[config.mk]
export PLATFORM = ihp-sg13g2
export DESIGN_NAME = any1_branch_unit
export DESIGN_NICKNAME = d
export VERILOG_FILES = /design/src/rtl/any1_pkg.sv /design/src/rtl/any1_branch_cond.sv /design/src/rtl/any1_branch_unit.sv
export SDC_FILE = /design/constraint.sdc
export NUM_CORES = 1
export LEC_CHECK = 0
export ABC_AREA = 1
export BUFFER_PORTS_ARGS = -buffer_cell sg13g2_buf_2
export CAP_MARGIN = 40
export CORE_UTILIZATION = 30
export CTS_BUF_LIST = sg13g2_buf_4
export CTS_CLUSTER_SIZE = 5
export DETAILED_ROUTE_END_ITERATION = 8
export PLACE_DENSITY_LB_ADDON = 0.08
export SKIP_LAST_GASP = 1
export SYNTH_ARGS = -nofsm -noshare
export SYNTH_HDL_FRONTEND = slang
export SYNTH_SLANG_ARGS = --single-unit
[constraint.sdc]
create_clock -name clk_i -period 6.3 [get_ports clk_i]
set_input_delay 0 -clock clk_i [delete_from_list [all_inputs] [get_ports clk_i]]
set_output_delay 0 -clock clk_i [all_outputs]
set_load 0.1 [all_outputs]
[src/rtl/any1_pkg.sv]
// Shared ANY-1 types: branch condition encodings and the resolved-branch record.
package any1_pkg;

  localparam int ANY1_WID  = 64;
  localparam int ANY1_TAGW = 6;

  typedef enum logic [2:0] {
    BR_EQ  = 3'd0,
    BR_NE  = 3'd1,
    BR_LT  = 3'd2,
    BR_GE  = 3'd3,
    BR_LTU = 3'd4,
    BR_GEU = 3'd5,
    BR_BS  = 3'd6,
    BR_BC  = 3'd7
  } BrCond;

  // pc holds the resolved (correct) next fetch address of the branch
  typedef struct packed {
    logic                 valid;
    logic                 taken;
    logic                 mispred;
    logic [ANY1_WID-1:0]  pc;
    logic [ANY1_TAGW-1:0] tag;
  } BrResult;

endpackage

[src/rtl/any1_branch_cond.sv]
// Combinational branch condition evaluator for one lane.
// BS/BC test a single bit of a, selected by the low bits of b.
module any1_branch_cond import any1_pkg::*; #(
  parameter  int WID = ANY1_WID,
  localparam int BW  = $clog2(WID)
) (
  input  BrCond          i_cond,
  input  logic [WID-1:0] i_a,
  input  logic [WID-1:0] i_b,
  output logic           o_taken
);

  logic w_bit;
  assign w_bit = i_a[i_b[BW-1:0]];

  always_comb begin
    o_taken = 1'b0;
    case (i_cond)
      BR_EQ:   o_taken = (i_a == i_b);
      BR_NE:   o_taken = (i_a != i_b);
      BR_LT:   o_taken = ($signed(i_a) <  $signed(i_b));
      BR_GE:   o_taken = ($signed(i_a) >= $signed(i_b));
      BR_LTU:  o_taken = (i_a <  i_b);
      BR_GEU:  o_taken = (i_a >= i_b);
      BR_BS:   o_taken = w_bit;
      BR_BC:   o_taken = ~w_bit;
      default: o_taken = 1'b0;
    endcase
  end

endmodule

[src/rtl/any1_branch_unit.sv]
// Two-stage multi-lane branch resolution: S1 registers conditions, S2 registers resolved PCs.
// Output stalls hold both stages; the oldest mispredicting lane redirects and squashes younger work.
module any1_branch_unit import any1_pkg::*; #(
  parameter  int WID        = ANY1_WID,
  parameter  int NCH        = 2,
  parameter  int DISPW      = 21,
  parameter  int TAGW       = ANY1_TAGW,
  parameter  int INSN_BYTES = 4,
  localparam int LW         = (NCH > 1) ? $clog2(NCH) : 1
) (
  input  logic                  clk_i,
  input  logic                  rst_i,
  input  logic                  flush_i,
  input  logic [NCH-1:0]        in_valid_i,
  output logic                  in_ready_o,
  input  logic [3*NCH-1:0]      in_cond_i,
  input  logic [WID*NCH-1:0]    in_a_i,
  input  logic [WID*NCH-1:0]    in_b_i,
  input  logic [WID*NCH-1:0]    in_pc_i,
  input  logic [DISPW*NCH-1:0]  in_disp_i,
  input  logic [NCH-1:0]        in_pred_i,
  input  logic [TAGW*NCH-1:0]   in_tag_i,
  output logic                  out_valid_o,
  input  logic                  out_ready_i,
  output logic [NCH-1:0]        out_lane_v_o,
  output logic [NCH-1:0]        out_taken_o,
  output logic [TAGW*NCH-1:0]   out_tag_o,
  output logic                  redirect_o,
  output logic [WID-1:0]        redirect_pc_o,
  output logic [TAGW-1:0]       redirect_tag_o,
  output logic [LW-1:0]         redirect_lane_o
);

  logic [NCH-1:0]   r_s1_v, r_s1_taken, r_s1_pred;
  logic [WID-1:0]   r_s1_pc   [NCH];
  logic [DISPW-1:0] r_s1_disp [NCH];
  logic [TAGW-1:0]  r_s1_tag  [NCH];
  BrResult          r_s2      [NCH];
  BrResult          w_s2_nxt  [NCH];

  logic [NCH-1:0] w_taken, w_lane_v;
  logic           w_found, w_s2_adv, w_redirect;
  logic [LW-1:0]  w_m;

  for (genvar g = 0; g < NCH; g++) begin : g_lane
    any1_branch_cond #(.WID(WID)) u_cond (
      .i_cond  (BrCond'(in_cond_i[g*3 +: 3])),
      .i_a     (in_a_i[g*WID +: WID]),
      .i_b     (in_b_i[g*WID +: WID]),
      .o_taken (w_taken[g])
    );
  end

  // Lanes above the oldest mispredict are squashed; that lane itself is kept.
  always_comb begin
    w_found     = 1'b0;
    w_m         = '0;
    w_lane_v    = '0;
    out_taken_o = '0;
    out_tag_o   = '0;
    for (int l = 0; l < NCH; l++) begin
      if (!w_found) begin
        w_lane_v[l] = r_s2[l].valid;
        if (r_s2[l].valid && r_s2[l].mispred) begin
          w_found = 1'b1;
          w_m     = LW'(l);
        end
      end
    end
    for (int l = 0; l < NCH; l++) begin
      out_taken_o[l]             = w_lane_v[l] & r_s2[l].taken;
      out_tag_o[l*TAGW +: TAGW]  = w_lane_v[l] ? r_s2[l].tag : '0;
    end
  end

  assign out_valid_o     = |w_lane_v;
  assign out_lane_v_o    = w_lane_v;
  assign w_s2_adv        = ~(|w_lane_v) | out_ready_i;
  assign in_ready_o      = ~rst_i & (~(|r_s1_v) | w_s2_adv);
  assign w_redirect      = out_valid_o & out_ready_i & w_found;
  assign redirect_o      = w_redirect;
  assign redirect_pc_o   = w_redirect ? r_s2[w_m].pc  : '0;
  assign redirect_tag_o  = w_redirect ? r_s2[w_m].tag : '0;
  assign redirect_lane_o = w_redirect ? w_m           : '0;

  always_comb begin
    for (int l = 0; l < NCH; l++) begin
      w_s2_nxt[l].valid   = r_s1_v[l] & ~w_redirect;
      w_s2_nxt[l].taken   = r_s1_taken[l];
      w_s2_nxt[l].mispred = r_s1_taken[l] ^ r_s1_pred[l];
      w_s2_nxt[l].pc      = r_s1_taken[l]
                          ? r_s1_pc[l] + {{(WID-DISPW){r_s1_disp[l][DISPW-1]}}, r_s1_disp[l]}
                          : r_s1_pc[l] + WID'(INSN_BYTES);
      w_s2_nxt[l].tag     = r_s1_tag[l];
    end
  end

  always_ff @(posedge clk_i) begin
    if (rst_i || flush_i || w_redirect) begin
      r_s1_v <= '0;
    end else if (in_ready_o) begin
      r_s1_v <= in_valid_i;
    end
  end

  always_ff @(posedge clk_i) begin
    if (in_ready_o) begin
      r_s1_taken <= w_taken;
      r_s1_pred  <= in_pred_i;
      for (int l = 0; l < NCH; l++) begin
        r_s1_pc[l]   <= in_pc_i[l*WID +: WID];
        r_s1_disp[l] <= in_disp_i[l*DISPW +: DISPW];
        r_s1_tag[l]  <= in_tag_i[l*TAGW +: TAGW];
      end
    end
  end

  always_ff @(posedge clk_i) begin
    if (rst_i || flush_i) begin
      for (int l = 0; l < NCH; l++) r_s2[l].valid <= 1'b0;
    end else if (w_s2_adv) begin
      for (int l = 0; l < NCH; l++) r_s2[l] <= w_s2_nxt[l];
    end
  end

endmodule

==> run metrics, run 1 <==
fin crit share=0.624; worst skew pair latency=530 ps; Inserted Clock Buffers=88; CP Launch Type=register; endpoints failing setup=0; GPL Wtd Cong=0.520; Avg Cell Area, Syn=11.3 um^2; sequential cell area fraction in the yosys report=0.318; Design Power=6210 uW; WP data arrival=4320 ps; worst-path fanout max=6; Mapped Area=51500 um^2; max incr delay on CP=250 ps; crit path max-delay cell type=dfrbpq_1; Setup Buffers After CTS=0; GRT Total Usage=0.0994; Die X=449 um; Setup TNS Final=0 ps; fillers=11613; final hold vios=0; final wirelength=158000 um; clk buf depth=3; CTS tree=built; final setup skew=27.9 ps; mux share of post-synthesis cell area=0.0187; Top Ports=542; Yosys Warn Count=1; Site Rows=109; status=finished with violations; critical path class=reg2reg; vias in the first global route=33533; most frequent cells in the layout=789 x inv_1, 698 x a21oi_1, 566 x nand2_1, 563 x nor2_1, 541 x buf_2; number of antenna violations at the first check in global routing=1; pins over their fanout limit=1; Slew Limit Fails=0; relative slew slack=0.783; maximum VDD drop=4480 uV; largest net degree at the start of global routing=17; H-Tree Depth=4; clock-pin slew on the worst setup and hold paths=40 ps; Post-route DRC=0; ys flop type=dfrbpq_1; Die Area=202000 um^2; port buffer count=541; max-cap violations=0; synthesized flop and latch total=334; compound-gate portion of the synthesized area=0.227; largest family of logic cells by synthesized area=simple AND/OR/NAND/NOR gates; fin util=0.387; Yosys cell types=35; Final Critical Period=3930 ps; failing checks=max-fanout violations; nets=6308; worst-margin pin slew=544 ps; vias per cell=5.46; simple-gate area share of the yosys netlist=0.268; Most common cell on crit path=nor2_2; grt ovf=0; Initial Utilization=0.302; Initial DRC Count=1488; core area=170000 um^2; First-pass DRT Iterations=5; vias=32122; # Taps=0; pwr dens=94.1 nW/um^2; root buf cell=buf_4; HPWL after DPL=133000 um; clk sinks=334; CP Capture Type=register; Syn Inst Count=4565; most common cell after layout, fill and taps aside=inv_1; Required @ worst endpoint=6690 ps; RSZ-0062 raised after global routing=false; WL/cell=26.9 um; Die H=449 um; post-synthesis xor/xnor area fraction=0.0437; Final ANT Viol Nets=0; static leakage=6.73 uW; share of cells above drive strength 1=0.115; first-pass GRT wire length=234000 um; Antenna Cells=0; fmax=254 MHz; class of the worst hold path=in2reg; synth-to-layout area growth=28.3%; WHS=61.7 ps
-- cells by family (layout without fill, tap and decap cells) --
kind of cell,count (synthesis),count (layout)
AOI/OAI and AO/OA,1254,1254
xor gates and xnor gates,155,155
and+or+nand+nor,1707,1707
DFF,334,334
buffers and inverters,1061,2043
other,1,334
muxes,53,53
-- critical path, delay by kind of cell, from the launching register on --
kind | cells | cell delay (ps)
buffers and inverters | 2 | 100
flip-flops | 1 | 250
AND/OR/NAND/NOR | 34 | 3340
AO/OA/AOI/OAI | 2 | 120
-- Yosys cell counts (all sizes together) (53+ instances only) --
master | number | area [um^2]
inv | 781 | 4270
a21oi | 699 | 6350
nand2 | 578 | 4240
nor2 | 577 | 4240
o21ai | 439 | 3980
dfrbpq | 334 | 16400
buf | 280 | 2140
nand3 | 218 | 1980
nor3 | 87 | 804
xor2 | 87 | 1260
a22oi | 79 | 857
xnor2 | 68 | 987
nand2b | 56 | 513
mux2 | 53 | 962
-- timing repair --
action,CTS,global route
hold buffers,356,28
gates resized for setup,0,0
hold endpoints to repair,192,28
-- through the flow --
stage	instance area, um^2	std cells	setup WS (ps)
final	66000	5880	2370
after global routing	66000	5880	1950
after CTS	65600	5852	2370
after detailed placement	58300	5382	2400
after global placement	58300	5382	2460
after floorplan	53900	4898	2950
-- state kept, by name, summed over array words and instances, names as in the netlist --
name        cells
r_s1_tag       12
r_s1_taken      2
r_s1_pc       128
r_s2          146
r_s1_pred       2
r_s1_disp      42
r_s1_v          2
-- power by group --
| group | switching, uW | total, uW | internal, uW |
|---|---|---|---|
| registers | 155 | 3370 | 3210 |
| clock network | 606 | 1180 | 571 |
| logic | 1000 | 1660 | 660 |
| total | 1760 | 6210 | 4440 |
-- area by class of cell --
type                            instances  area (um^2)  share of cell area
Inverter                              781         4270              0.0646
Sequential cell                       334        16400               0.248
Clock buffer                           97         1410              0.0213
Tie cell                              334         2420              0.0367
Multi-Input combinational cell       3169        28700               0.434
Clock inverter                         17         99.8             0.00151
Timing Repair Buffer                 1148        12800               0.194
-- layer usage --
| layer | routed length, um | GRT usage |
|---|---|---|
| Metal2 | 76700 | 0.219 |
| Metal4 | 3330 | 0.00117 |
| Metal3 | 78000 | 0.180 |
| Metal5 | 21 | 0 |
-- path summary, 6_finish.rpt --
| check | startpoint | to | slack (ps) | cells after the start |
|---|---|---|---|---|
| hold / removal | rst_i | r_s1_pc[0][54]$_DFFE_PP_ | 60 | 5 |
| hold reg to reg | r_s1_tag[0][7]$_DFFE_PP_ | r_s2[1][1]$_DFFE_PP_ | 290 | 2 |
| setup reg to reg | r_s1_pc[0][66]$_DFFE_PP_ | r_s2[1][67]$_DFFE_PP_ | 2370 | 38 |
| setup / recovery | r_s1_pc[0][66]$_DFFE_PP_ | r_s2[1][67]$_DFFE_PP_ | 2370 | 38 |
Note: power is estimated with default switching activity, not from simulation.
==> run 2, diff against run 1 <==
==> constraint.sdc (replaced) <==
create_clock -name clk_i -period 4 [get_ports clk_i]
set_input_delay 0 -clock clk_i [delete_from_list [all_inputs] [get_ports clk_i]]
set_output_delay 0 -clock clk_i [all_outputs]
set_load 0.1 [all_outputs]
==> run 2 against run 1 <==
Compared with the run above:
- the flow still finishes with violations (max-fanout violations)
- sequential share of layout area is essentially flat
- non-clock buffer count grew 23
- power grew 57%
- worst hold slack gained 2.2 ps
==> run metrics, run 2 (same netlist as run 1, synthesis figures left out) <==
status=finished with violations; failing checks=max-fanout violations; clk buf depth=3 (unchanged); Final ANT Viol Nets=0 (unchanged); switch share=0.284 (about the same); Initial DRC Count=1600 (+7.5%); fin crit share=0.945 (+0.322); Final Critical Period=3780 ps (-148 ps); setup ws final=219 ps (-2150 ps); worst-margin pin slew=504 ps (-40.1 ps); Post-route DRC=0 (unchanged); Antenna Cells=0 (unchanged); Die H=449 um (unchanged); clk sinks=334 (unchanged); grt ovf=0 (unchanged); worst slack at placement=102 ps (-2300 ps); worst skew pair latency=530 ps (about the same); GPL Wtd Cong=0.521 (+0.31%); final wirelength=158000 um (+0.19%); clock-pin slew on the worst setup and hold paths=40 ps (about the same); First-pass DRT Iterations=5 (unchanged); pwr dens=148 nW/um^2 (+57%); cell internal pwr=7000 uW (+58%); nets=6332 (+0.38%); # Taps=0 (unchanged); pins over their fanout limit=1 (unchanged); maximum VDD drop=5160 uV (+15%); relative slew slack=0.799 (+0.0160); number of antenna violations at the first check in global routing=1 (unchanged); vias per cell=5.46 (about the same); first-pass GRT wire length=234000 um (about the same); worst-path fanout max=5 (-1); Die X=449 um (unchanged); critical path class=reg2reg; CP Launch Type=register; fillers=11687 (+0.64%); largest net degree at the start of global routing=17 (unchanged); GRT Total Usage=0.0993 (-0.000115); Inserted Clock Buffers=89 (+1.1%); crit path max-delay cell type=dfrbpq_2; Seq pwr share=0.542 (about the same); hold path depth=4 (-1); port buffer count=541 (unchanged); max reg flops=146 (unchanged); CTS tree=built; synth-to-layout area growth=28.5%; largest registers=r_s2: 146 flops, r_s1_pc: 128 flops, r_s1_disp: 42 flops; H-Tree Depth=4 (unchanged); Net Switching=2770 uW (+57%); Clk pwr share=0.190 (about the same); core area=170000 um^2 (unchanged); cells on worst reg2reg path=39 (+2.6%); Comb pwr share=0.268 (about the same); Die Area=202000 um^2 (unchanged); fmax=264 MHz (+3.9%); HPWL after DPL=133000 um (+0.26%); endpoints failing setup=0 (unchanged); CP Capture Type=register; Initial Utilization=0.302 (unchanged); final setup skew=36.8 ps (+8.89 ps); static leakage=6.71 uW (-0.26%); share of cells above drive strength 1=0.116 (+0.00119); final hold vios=0 (unchanged); WHS=63.9 ps (+2.18 ps); most frequent cells in the layout=791 x inv_1, 697 x a21oi_1, 566 x nand2_1, 563 x nor2_1, 543 x buf_2; area of the multi-input gates=28700 um^2 (about the same); Site Rows=109 (unchanged); Required @ worst endpoint=4380 ps (-2310 ps); max incr delay on CP=210 ps (-40 ps); WP data arrival=4160 ps (-160 ps); most common cell after layout, fill and taps aside=inv_1; vias in the first global route=33833 (+0.89%); class of the worst hold path=in2reg; RSZ-0062 raised after global routing=true; Top Ports=542 (unchanged); Reg with most FFs=r_s2; root buf cell=buf_4; vias=32247 (+0.39%); max-cap violations=0 (unchanged); WL/cell=26.8 um (-0.25%); register area=16400 um^2 (about the same); Most common cell on crit path=nor2_2; Slew Limit Fails=0 (unchanged)
[run 2: cell count changes in the layout (fill, tap and decap cells not counted), moves of 2 or more]
cell,change
dlygate4sd3_1,-14
buf_4,+2
buf_1,+33
buf_2,+2
inv_1,+2
dfrbpq_2,+2
dfrbpq_1,-2
[run 2: path summary, 6_finish.rpt]
path	from	to	slack, ps
max reg2reg	r_s1_pc[0][67]$_DFFE_PP_	r_s2[1][67]$_DFFE_PP_	220
min reg2reg	r_s1_tag[0][3]$_DFFE_PP_	r_s2[0][3]$_DFFE_PP_	290
min	in_pc_i[15]	r_s1_pc[0][15]$_DFFE_PP_	60
max	r_s1_pc[0][67]$_DFFE_PP_	r_s2[1][67]$_DFFE_PP_	220
[run 2: power by group through the flow]
stage | registers (uW) | clock network (uW) | logic (uW)
finish | 5300 | 1860 | 2620
global route | 5350 | 2060 | 2960
global placement | 5360 | 0 | 2380
floorplan | 5200 | 0 | 1740
CTS | 5310 | 1890 | 2590
detailed placement | 5360 | 0 | 2370
[run 2: per-stage QoR]
stage / TNS [ps] / instances / power, uW / instance area (um^2) / utilization
after floorplan: 0 / 4898 / 6940 / 53900 / -
after global placement: 0 / 5391 / 7740 / 58300 / 0.342
after detailed placement: 0 / 5391 / 7730 / 58300 / 0.342
after CTS: 0 / 5843 / 9800 / 65300 / 0.383
after global routing: -210 / 5906 / 10400 / 66200 / 0.388
final: 0 / 5906 / 9780 / 66200 / 0.388
[run 2: per-layer routing]
metal   GRT usage  vias up  wire length, um
Metal5          0        -               43
Metal3      0.179      486            78100
Metal4    0.00251        7             3930
Metal2      0.218    14400            76300
Metal1          -    17354                -
[run 2: repair_timing]
item / 4_1_cts / 5_1_grt
endpoints found under the setup margin: 0 / 15
endpoints found under the hold margin: 195 / 35
hold buffers: 335 / 35
gates resized for setup: 0 / 5
setup buffers: 0 / 28
[run 2: layout make-up]
class | count | area share
multi-input combinational | 3169 | 0.434
clock buffer | 97 | 0.0213
sequential | 334 | 0.247
clock inverter | 20 | 0.00184
timing repair buffer | 1171 | 0.194
inverter | 781 | 0.0645
tie | 334 | 0.0366
[run 2: worst max-delay path, delay by kind of cell (launching register included)]
kind / cells / cell delay (ps)
and+or+nand+nor: 34 / 3150
DFF: 1 / 210
buffers and inverters: 3 / 160
AOI/OAI and AO/OA: 2 / 120
==> run 3, diff against run 2 <==
--- a/config.mk
+++ b/config.mk
@@ -16,4 +16,5 @@
 export SKIP_LAST_GASP = 1
 export SYNTH_ARGS = -nofsm -noshare
 export SYNTH_HDL_FRONTEND = slang
+export SYNTH_HIERARCHICAL = 1
 export SYNTH_SLANG_ARGS = --single-unit
==> run 3 against run 2 <==
Compared with the run above:
- synthesized area increased by 2.7%
- the flow still finishes with violations (max-fanout violations)
- setup slack improved by 21 ps
- register-to-register slack better by 20 ps
- sequential share of layout area decreased by 0.45 points
- power is 0.61% higher
==> run metrics, run 3 <==
Critical Path End=r_s2[1][52]$_DFFE_PP_; class of the worst hold path=in2reg; Top Ports=542 (unchanged); fin crit share=0.940 (-0.00521); static leakage=6.87 uW (+2.3%); most common cell after layout, fill and taps aside=inv_1; GRT Total Usage=0.0968 (-0.00248); r2r endpoint=r_s2[1][52]$_DFFE_PP_; H-Tree Depth=4 (unchanged); endpoints failing setup=0 (unchanged); first-pass GRT wire length=234000 um (+0.36%); grt ovf=0 (unchanged); Final Critical Period=3760 ps (-20.9 ps); pwr dens=146 nW/um^2 (-1.2%); critical path class=reg2reg; maximum VDD drop=10200 uV (+97%); crit path max-delay cell type=dfrbpq_2; register area=16400 um^2 (about the same); status=finished with violations; worst-margin pin slew=593 ps (+89.0 ps); vias=32184 (-0.20%); sequential cell area fraction in the yosys report=0.310 (-0.00825); nets=6434 (+1.6%); First-pass DRT Iterations=5 (unchanged); final setup skew=26.5 ps (-10.3 ps); Die H=455 um (+1.2%); max-cap violations=0 (unchanged); worst-path fanout max=5 (unchanged); fin util=0.387 (-0.00125); GPL Wtd Cong=0.517 (-0.94%); Yosys Warn Count=5 (+4); max reg flops=146 (unchanged); cells on worst reg2reg path=34 (-13%); # Taps=0 (unchanged); fmax=266 MHz (+0.55%); Setup TNS Final=0 ps (unchanged); Mapped Area=52800 um^2 (+2.7%); most area-hungry cell type in the Yosys netlist=dfrbpq_1; final hold vios=0 (unchanged); Syn Inst Count=4625 (+1.3%); synth-to-layout area growth=27.6%; Site Rows=110 (+0.92%); HPWL after DPL=133000 um (-0.26%); clk buf depth=3 (unchanged); dominant cells by area after synthesis=dfrbpq_1 31%, a21oi_1 11%, nand2_1 8.4%; Inserted Clock Buffers=89 (unchanged); flop2flop setup slack=240 ps (+20 ps); WL/cell=26.3 um (-2.0%); share of cells above drive strength 1=0.128 (+0.0120); RSZ-0062 raised after global routing=true; CP Launch Type=register; largest registers=r_s2: 146 flops, r_s1_pc: 128 flops, r_s1_disp: 42 flops; Antenna Cells=0 (unchanged); ys flop type=dfrbpq_1; CP Capture Type=register; clock-pin slew on the worst setup and hold paths=40 ps (about the same); fillers=12001 (+2.7%); Required @ worst endpoint=4400 ps (+20 ps); largest net degree at the start of global routing=17 (unchanged); Avg Cell Area, Syn=11.4 um^2 (+1.3%); RR Startpoint=r_s1_pc[0][67]$_DFFE_PP_; Die X=455 um (+1.2%); root buf cell=buf_4; Final ANT Viol Nets=0 (unchanged); Initial Utilization=0.303 (+0.00136); core area=174000 um^2 (+2.2%); vias per cell=5.36 (-1.9%); pins over their fanout limit=1 (unchanged); area of the multi-input gates=29600 um^2 (+2.9%); most common cell in the netlist=inv_1; worst skew pair latency=530 ps (about the same); Worst Setup SP=r_s1_pc[0][67]$_DFFE_PP_; Die Area=207000 um^2 (+2.5%); vias in the first global route=34483 (+1.9%); most frequent cells in the layout=778 x inv_1, 653 x a21oi_1, 610 x nand2_1, 544 x buf_2, 533 x nor2_1; Slew Limit Fails=0 (unchanged); port buffer count=541 (unchanged); Reg with most FFs=r_s2; post-placement cell area=59300 um^2 (+1.6%); synthesized flop and latch total=334 (unchanged); top cells by count, synth=759 x inv_1, 654 x a21oi_1, 611 x nand2_1; relative slew slack=0.764 (-0.0355); share of the synthesized area in the top cell type=0.310 (-0.00825); max incr delay on CP=210 ps (about the same); final wirelength=158000 um (-0.29%); CTS tree=built; failing checks=max-fanout violations; WP data arrival=4160 ps (about the same); number of antenna violations at the first check in global routing=1 (unchanged); Yosys cell types=39 (+11%); Post-route DRC=0 (unchanged); Initial DRC Count=1324 (-17%); Final Cell Area=67400 um^2 (+1.9%); clk sinks=334 (unchanged)
-- run 3: cell types whose count changed in the layout (fill, tap and decap cells not counted), sizes merged, moves of 18 or more --
cell,previous run,this run
nor2,577,555
and2,26,48
a21oi,699,660
nand2,578,645
nand4,48,23
nand2b,56,74
-- run 3: worst min path at each step --
| stage | start | to | slack (ps) | cells after the start |
|---|---|---|---|---|
| global route | in_pc_i[0] | r_s1_pc[0][0]$_DFFE_PP_ | 50 | 4 |
| floorplan | in_disp_i[20] | r_s1_disp[0][20]$_DFFE_PP_ | 110 | 2 |
| finish | rst_i | r_s1_v[0]$_SDFFE_PP0P_ | 130 | 5 |
| CTS | in_pc_i[16] | r_s1_pc[0][16]$_DFFE_PP_ | 1 | 4 |
| detailed placement | in_pc_i[96] | r_s1_pc[0][96]$_DFFE_PP_ | 180 | 3 |
| global placement | in_pc_i[125] | r_s1_pc[0][125]$_DFFE_PP_ | 180 | 3 |
-- run 3: layout make-up --
type,count,area share
multi-input cells,3238,0.438
tie cells,334,0.0360
repair buffers,1197,0.195
clock buffers,97,0.0209
flip-flops and latches,334,0.243
inverters,788,0.0646
clock inverters,22,0.00191
-- run 3: routing by layer --
layer	wire length [um]	vias to the layer above	global-route usage
Metal1	-	17607	-
Metal3	80700	408	0.183
Metal4	3160	8	0.00112
Metal5	127	-	0
Metal2	73900	14161	0.204
-- run 3: cells by family (layout without fill, tap and decap cells) --
group | Yosys count | after routing | share of synthesized area
AND/OR/NAND/NOR | 1792 | 1792 | 0.279
AO/OA/AOI/OAI | 1237 | 1237 | 0.219
buffers and inverters | 1052 | 2104 | 0.131
flip-flops | 334 | 334 | 0.310
XOR/XNOR | 158 | 158 | 0.0434
multiplexers | 51 | 51 | 0.0175
other | 1 | 334 | 0.000137
-- run 3: metrics by stage --
| stage | setup WS (ps) | hold WS (ps) | power [uW] | cells |
|---|---|---|---|---|
| floorplan | 712 | 114 | 7030 | 4958 |
| CTS | 239 | 1.10 | 9880 | 5941 |
| detailed placement | 249 | 177 | 7790 | 5466 |
| global route | -86.9 | 54.5 | 10500 | 6010 |
| finish | 239 | 128 | 9840 | 6010 |
| global placement | 287 | 177 | 7800 | 5466 |
-- run 3: where the power goes --
part	internal, uW	switching (uW)
combinational	1070	1580
sequential	5080	252
clock	904	954
total	7050	2790
-- run 3: worst max-delay path: cells and delay by family (launching register included) --
kind            cells  cell delay [ps]
simple gates       29             3040
compound gates      3              220
flops               1              210
buf+inv             2              140
-- run 3: what timing repair did --
item / in CTS / in global routing
endpoints found under the setup margin: 0 / 20
hold buffers: 356 / 27
gates resized for setup: 0 / 10
setup buffers: 0 / 42
endpoints found under the hold margin: 191 / 27
